`config.mk`:
```
export PLATFORM = asap7
export DESIGN_NAME = ps2_keycode_receiver
export DESIGN_NICKNAME = d
export VERILOG_FILES = /design/src/rtl/ps2_keycode_receiver.sv
export SDC_FILE = /design/constraint.sdc
export NUM_CORES = 1
export LEC_CHECK = 0
export ABC_AREA = 1
export BUFFER_PORTS_ARGS = -buffer_cell BUFx2_ASAP7_75t_R
export CORE_MARGIN = 0.5
export CORE_UTILIZATION = 60
export CORNER = BC
export DETAILED_ROUTE_END_ITERATION = 8
export PLACE_DENSITY = 0.79
export SYNTH_ARGS = -nofsm -noshare
export SYNTH_HDL_FRONTEND = slang
export SYNTH_SLANG_ARGS = --single-unit
```
`constraint.sdc`:
```
# times in ps, capacitances in fF
create_clock -name clk -period 325 [get_ports clk]
set_input_delay 65 -clock clk [delete_from_list [all_inputs] [get_ports clk]]
set_output_delay 65 -clock clk [all_outputs]
set_load 5 [all_outputs]
```
`src/rtl/ps2_keycode_receiver.sv`:
```
`timescale 1ns/1ps
`default_nettype none
// ============================================================================
// Module   : ps2_keycode_receiver
// Function : PS/2 keyboard frame receiver. Emits one-cycle make codes and
//            suppresses E0/F0 prefixes and key releases. A frame stalled
//            mid-way is dropped with an error pulse.
//            Optional parity checking when PS2_PARITY_CHECK_EN is defined.
// Revision : 1.0 - initial release
// ============================================================================
module ps2_keycode_receiver #(
  parameter int TIMEOUT_CYCLES = 100_000
) (
  input  logic       clk,
  input  logic       reset_n,
  input  logic       ps2_clk,
  input  logic       ps2_data,
  output logic [7:0] keyboard,
  output logic       extended,
  output logic       frame_error
);

  localparam int c_tmo_w = $clog2(TIMEOUT_CYCLES + 1);
  localparam logic [c_tmo_w-1:0] c_tmo_last = c_tmo_w'(TIMEOUT_CYCLES - 1);

  typedef enum logic [1:0] {
    S_IDLE   = 2'd0,
    S_DATA   = 2'd1,
    S_PARITY = 2'd2,
    S_STOP   = 2'd3
  } state_t;

  state_t             r_state, w_next;
  logic               r_clk_meta, r_clk_sync, r_clk_prev;
  logic               r_dat_meta, r_dat_sync;
  logic [2:0]         r_bitcnt;
  logic [7:0]         r_shift;
  logic [c_tmo_w-1:0] r_tmo;
  logic               r_done, r_stop;
  logic               r_ext, r_brk;
  logic               w_fall, w_timeout, w_par_ok;

  assign w_fall    = r_clk_prev & ~r_clk_sync;
  assign w_timeout = (r_state != S_IDLE) && !w_fall && (r_tmo == c_tmo_last);

`ifdef PS2_PARITY_CHECK_EN
  logic r_parity;
  // Odd parity: data bits together with the parity bit must XOR to 1.
  assign w_par_ok = ^{r_shift, r_parity};
`else
  assign w_par_ok = 1'b1;
`endif

  always_comb begin
    w_next = r_state;
    if (w_timeout) begin
      w_next = S_IDLE;
    end else if (w_fall) begin
      case (r_state)
        S_IDLE:   if (!r_dat_sync) w_next = S_DATA;
        S_DATA:   if (r_bitcnt == 3'd7) w_next = S_PARITY;
        S_PARITY: w_next = S_STOP;
        S_STOP:   w_next = S_IDLE;
        default:  w_next = S_IDLE;
      endcase
    end
  end

  always_ff @(posedge clk or negedge reset_n) begin
    if (!reset_n) begin
      r_state     <= S_IDLE;
      r_clk_meta  <= 1'b1;
      r_clk_sync  <= 1'b1;
      r_clk_prev  <= 1'b1;
      r_dat_meta  <= 1'b1;
      r_dat_sync  <= 1'b1;
      r_bitcnt    <= 3'd0;
      r_shift     <= 8'h00;
      r_tmo       <= '0;
      r_done      <= 1'b0;
      r_stop      <= 1'b0;
      r_ext       <= 1'b0;
      r_brk       <= 1'b0;
      keyboard    <= 8'h00;
      extended    <= 1'b0;
      frame_error <= 1'b0;
`ifdef PS2_PARITY_CHECK_EN
      r_parity    <= 1'b0;
`endif
    end else begin
      r_clk_meta <= ps2_clk;
      r_clk_sync <= r_clk_meta;
      r_clk_prev <= r_clk_sync;
      r_dat_meta <= ps2_data;
      r_dat_sync <= r_dat_meta;
      r_state    <= w_next;

      if (r_state == S_IDLE || w_fall || w_timeout) r_tmo <= '0;
      else                                          r_tmo <= r_tmo + 1'b1;

      if (r_state == S_IDLE) begin
        r_bitcnt <= 3'd0;
      end else if (w_fall && r_state == S_DATA) begin
        r_shift  <= {r_dat_sync, r_shift[7:1]};
        r_bitcnt <= r_bitcnt + 3'd1;
      end

`ifdef PS2_PARITY_CHECK_EN
      if (w_fall && r_state == S_PARITY) r_parity <= r_dat_sync;
`endif

      // Stop bit captured here; the byte is decoded one cycle later.
      r_done <= w_fall && (r_state == S_STOP) && !w_timeout;
      r_stop <= r_dat_sync;

      keyboard    <= 8'h00;
      extended    <= 1'b0;
      frame_error <= w_timeout;

      if (r_done) begin
        if (!r_stop || !w_par_ok) begin
          frame_error <= 1'b1;
        end else if (r_shift == 8'hE0) begin
          r_ext <= 1'b1;
        end else if (r_shift == 8'hF0) begin
          r_brk <= 1'b1;
        end else if (r_shift != 8'h00) begin
          if (!r_brk) begin
            keyboard <= r_shift;
            extended <= r_ext;
          end
          r_ext <= 1'b0;
          r_brk <= 1'b0;
        end
      end
    end
  end

endmodule
`default_nettype wire

```
==> flow_summary.json, run 1 <==
{
  "outcome": "complete, no violations",
  "syn-cell-area_um2": 37.4,
  "worst_pin_slew_ps": 96.0,
  "hold_buffers": 0,
  "path_class": "register to register",
  "antenna_cells": 0,
  "ys_types": 29,
  "core_area_um2": 61.3,
  "io_buffer_count": 13,
  "grt_use_total_pct": 8.79,
  "cts_tree": "built",
  "via_count": 2194,
  "clk_latency_ps": 42,
  "report.final.setup_viol": 0,
  "dieHeight_um": 8.89,
  "wl_per_cell_um": 1.30,
  "wl_m3_um": 251,
  "max-vdd-ir-drop_mv": 3.53,
  "cts_root_buffer": "BUFx2",
  "power.density_mw_per_mm2": 12900,
  "min_period_ps": 210,
  "worstSetupEndpointType": "register",
  "cap_violations": 0,
  "synth_seq_cells": 49,
  "cts_setup_buffers": 0,
  "cts_inserted_buffers": 5,
  "io_pins": 14,
  "worst_ep_arrival_time_ps": 238,
  "drtPass1Iterations": 4,
  "cellLeakagePower_nw": 17.4,
  "grt_overflow": 0,
  "synth_cells": 256,
  "rows": 29,
  "rsz0062_at_grt": "false",
  "cts_resized": 0,
  "clock_skew_ps": 4.57,
  "worstPathMaxFanout": 12,
  "max_freq_mhz": 4770,
  "die_x_um": 8.89,
  "hp-class": "input port to register",
  "finalHoldViolCount": 0,
  "reg2regPathDepth": 7,
  "timing.hold.ws_ps": 19.0,
  "reg2reg_slack_ps": 115,
  "place_inst": 372,
  "m2_length_um": 198,
  "pre_cts_slack_ps": 123,
  "startpoint_type": "register",
  "dieArea_um2": 79.1,
  "syn2layout_area_growth_pct": 13.2,
  "period_share_pct": 64.5,
  "place_congestion": 0.553,
  "cts.sinks": 49,
  "ys_seq_area_share_pct": 49.7,
  "yosysWarnings": 1,
  "fillCellCount": 343,
  "htreeDepth": 2,
  "first_global_vias": 2085,
  "initial_core_util_pct": 61.0,
  "hold_path_depth": 1,
  "power_mw": 0.546,
  "dp_hpwl_um": 386,
  "grt_first_pass_wirelength_um": 884,
  "final.setup.worst_slack_ps": 115,
  "synth_area_per_cell_um2": 0.146,
  "cts_buffer_depth": 2,
  "max-slew-margin-rel_pct": 70.0,
  "antenna_left": 0,
  "netlist.area_leader.share_pct": 49.7,
  "drv_slew": 0,
  "crit_required_ps": 353,
  "fin_cells": 380,
  "finalSetupTns_ps": 0,
  "grt_max_degree": 27,
  "drc": 0,
  "ys_top_cells_by_area": "DFFASRHQNx1, NOR2x1, NAND2x1, INVx1, AO21x1",
  "cts.clk_slew.worst_paths_ps": 32,
  "drtIter0Drc": 24,
  "dr_wl_m4_um": 37,
  "final_nets": 325,
  "synth_area_leader_cell": "DFFASRHQNx1",
  "drt-total-wl_um": 494,
  "drive_above_1_share_pct": 18.6,
  "avgViaCountPerCell": 5.77
}
state kept, by name, indices dropped and copies added (netlist names), 2 cells and up:
name      cells
keyboard      8
r_bitcnt      3
r_shift       8
r_state       2
r_tmo        17
logic make-up after synthesis:
kind of cell	synth area share [%]
AND/OR/NAND/NOR	32.2
flip-flops	49.7
buffers and inverters	6.94
XOR/XNOR	2.14
other	0.117
AO/OA/AOI/OAI	8.97
cells in the mapped netlist (all sizes together):
master     count
XNOR2          2
AO32           2
NAND2         35
AND3          10
OR2            2
OAI21          7
AND2           9
NOR3           7
INV           47
BUF            4
XOR2           3
AOI211         1
NAND3          2
DFFASRHQN     49
OA21           4
AO21          13
TIEHI          1
AND4           6
AOI21          5
NOR2          45
OR4            2
metrics by stage:
| stage | instance area (um^2) | utilization, % |
|---|---|---|
| after floorplan | 39.5 | - |
| after global placement | 41.7 | 68.0 |
| after detailed placement | 41.7 | 68.0 |
| after CTS | 42.3 | 69.0 |
| after global routing | 42.3 | 69.0 |
| final | 42.3 | 69.0 |
layer usage:
| layer | GRT usage, % | share of wire [%] |
|---|---|---|
| M2 | 20.5 | 40 |
| M3 | 18.6 | 51 |
| M4 | 2.28 | 7.5 |
| M5 | 1.55 | 1.4 |
| M6 | 0 | 0 |
| M7 | 0 | 0 |
final timing paths:
path | startpoint | end
worst max register to register | r_tmo[5] | r_tmo[16]
max in group asynchronous | reset_n | r_tmo[9]
worst min register to register | r_dat_meta | r_dat_sync
min in group asynchronous | reset_n | keyboard[6]
worst min-delay path | ps2_clk | r_clk_meta
worst max-delay path | r_tmo[5] | r_tmo[16]
cells in the final DEF, fill, tap and decap left out, types with 2 or more instances in the layout:
cell type	count
AND2x2	9
AND3x1	10
AND4x2	5
AO21x1	13
AO32x1	2
AOI21x1	5
BUFx2	19
DFFASRHQNx1	49
INVx1	45
INVx2	2
INVx4	2
NAND2x1	33
NAND2x2	2
NOR2x1	39
NOR2x2	6
NOR3x1	5
NOR3x2	2
OA21x2	4
OAI21x1	7
OR2x2	2
OR4x1	2
TIEHIx1	49
XNOR2x2	2
XOR2x2	3
final cells by class:
class	count	area (um^2)	area share [%]
flip-flops and latches	49	18.6	43.9
multi-input cells	155	16.2	38.2
tie cells	49	2.14	5.06
inverters	47	2.08	4.93
well taps	58	1.69	4.00
repair buffers	14	1.04	2.45
clock buffers	6	0.437	1.03
clock inverters	2	0.175	0.413
critical path, stage by stage (launching register included):
cell and delay (ps):
DFFASRHQNx1 60, INVx2 17, NOR2x1 11, NAND2x1 11
NOR2x1 18, NAND3x2 22, NAND2x2 34, AOI21x1 17
power breakdown:
part	total (mW)	leakage (nW)	internal, mW	switching [mW]
Sequential	0.245	5.14	0.204	0.0410
Clock	0.104	0.391	0.0293	0.0750
Combinational	0.197	11.9	0.0697	0.127
(Power assumes the default switching activity.)
==> inputs of run 2 (changes only) <==
clock period = 200 ps   (was 325 ps; I/O delays follow)
==> run 2 against run 1 <==
Net effect:
- clock power increased by 63%
- register-to-register slack lost 110 ps
- routed wire length increased by 0.40%
- sequential share of layout area is 0.77 points lower
- clock skew is 0.054 ps lower
- worst setup slack lost 110 ps
- core utilization increased by 1.2 points
- global-route usage is essentially flat
- sequential cell count unchanged
- critical endpoint is now r_tmo[10]
- largest cell class unchanged
==> flow_summary.json, run 2 (synthesized netlist as in run 1, its figures left out) <==
{
  "io_buffer_count": 13,
  "rsz0062_at_grt": "false",
  "power.density_mw_per_mm2": 20800,
  "cts_inserted_buffers": 5,
  "max-vdd-ir-drop_mv": 5.42,
  "max_freq_mhz": 5240,
  "cts_root_buffer": "BUFx2",
  "max-slew-margin-rel_pct": 66.2,
  "grt_first_pass_wirelength_um": 874,
  "report.final.setup_viol": 0,
  "cts_tree": "built",
  "first_global_vias": 2071,
  "drc": 0,
  "layout_common_cells": "DFFASRHQNx1, TIEHIx1, INVx1, NOR2x1, NAND2x1",
  "crit_required_ps": 231,
  "syn2layout_area_growth_pct": 15.2,
  "drv_slew": 0,
  "finalHoldViolCount": 0,
  "grt_max_degree": 32,
  "cts.clk_slew.worst_paths_ps": 33,
  "cellLeakagePower_nw": 18.4,
  "worst_ep_arrival_time_ps": 221,
  "dieHeight_um": 8.89,
  "initial_core_util_pct": 61.0,
  "io_pins": 14,
  "finalSetupTns_ps": 0,
  "cap_violations": 0,
  "worst_pin_slew_ps": 108,
  "avgViaCountPerCell": 5.59,
  "reg_top3": "r_tmo x17, keyboard x8, r_shift x8",
  "clk_latency_ps": 42,
  "antenna_left": 0,
  "drt-total-wl_um": 496,
  "cts_setup_buffers": 0,
  "cts.sinks": 49,
  "worstPathMaxFanout": 12,
  "drive_above_1_share_pct": 20.8,
  "cts_buffer_depth": 2,
  "startpoint_type": "register",
  "hp-class": "input port to register",
  "largest_reg_flops": 17,
  "min_period_ps": 191,
  "place_congestion": 0.571,
  "worstSetupEndpointType": "register",
  "via_count": 2174,
  "htreeDepth": 2,
  "final_nets": 334,
  "top_register": "r_tmo",
  "outcome": "complete, no violations",
  "grt_overflow": 0,
  "dieArea_um2": 79.1,
  "rows": 29,
  "wl_per_cell_um": 1.28,
  "drtIter0Drc": 26,
  "antenna_cells": 0,
  "fillCellCount": 329,
  "grt_use_total_pct": 8.83,
  "utilization_pct": 70.3,
  "period_share_pct": 95.3,
  "die_x_um": 8.89,
  "dp_hpwl_um": 388,
  "core_area_um2": 61.3,
  "clock_skew_ps": 4.52,
  "path_class": "register to register",
  "drtPass1Iterations": 3
}
==> run 2: cell count changes in the layout (fill, tap and decap cells not counted), sizes merged <==
cell | previous run | this run
BUF | 20 | 29
==> run 2: area by class of cell <==
class	count	area (um^2)	share of cell area (%)
timing repair buffer	23	1.79	4.16
inverter	47	2.08	4.84
clock buffer	6	0.437	1.02
sequential	49	18.6	43.1
clock inverter	2	0.175	0.406
tie	49	2.14	4.97
tap	58	1.69	3.93
multi-input combinational	155	16.2	37.6
==> run 2: power by group <==
part | total [mW] | switching (mW) | leakage, nW | internal, mW
Combinational | 0.333 | 0.212 | 12.8 | 0.121
Clock | 0.169 | 0.121 | 0.391 | 0.0476
Sequential | 0.395 | 0.0636 | 5.14 | 0.331
Total | 0.896 | 0.397 | 18.4 | 0.499
==> run 2: critical path, stage by stage, from the launching register on <==
cell and delay (ps):
DFFASRHQNx1 54, NOR2x1 21, INVx1 16, NOR3x1 18, NAND3x2 18, NAND2x2 30
AOI211x1 18
==> run 2: per-layer routing <==
layer / GRT usage, % / share of wire, % / wire, um / vias to the layer above
M7: 0 / 0 / 0 / -
M6: 0 / 0 / 0 / 0
M5: 2.49 / 1.6 / 8 / 0
M4: 2.28 / 8.1 / 40 / 10
M3: 17.9 / 51 / 255 / 89
M2: 20.7 / 39 / 192 / 1192
M1: - / - / - / 883
==> run 2: timing repair <==
action / CTS / global route
hold buffers: 2 / 0
resized for setup: 0 / 0
hold endpoints to repair: 2 / 0
==> run 2: worst paths after layout <==
path	startpoint	to	slack, ps	cells after the start
setup / recovery	r_tmo[9]	r_tmo[10]	9	6
hold / removal	ps2_data	r_dat_meta	4	2
setup reg to reg	r_tmo[9]	r_tmo[10]	9	6
hold reg to reg	r_clk_meta	r_clk_sync	33	1
max in group asynchronous	reset_n	r_shift[5]	127	2
min in group asynchronous	reset_n	keyboard[6]	7	1
==> run 2: per-stage QoR <==
step / instance area [um^2] / worst slack [ps] / total power [mW] / hold WS [ps] / cells
after floorplan: 39.5 / 17.5 / 0.710 / 14.2 / 304
after global placement: 42.3 / 17.8 / 0.732 / 31.0 / 379
after detailed placement: 42.3 / 13.4 / 0.735 / 32.2 / 379
after CTS: 43.1 / 10.4 / 0.900 / 3.79 / 389
after global routing: 43.1 / 3.40 / 0.929 / 0.971 / 389
final: 43.1 / 9.34 / 0.896 / 4.50 / 389
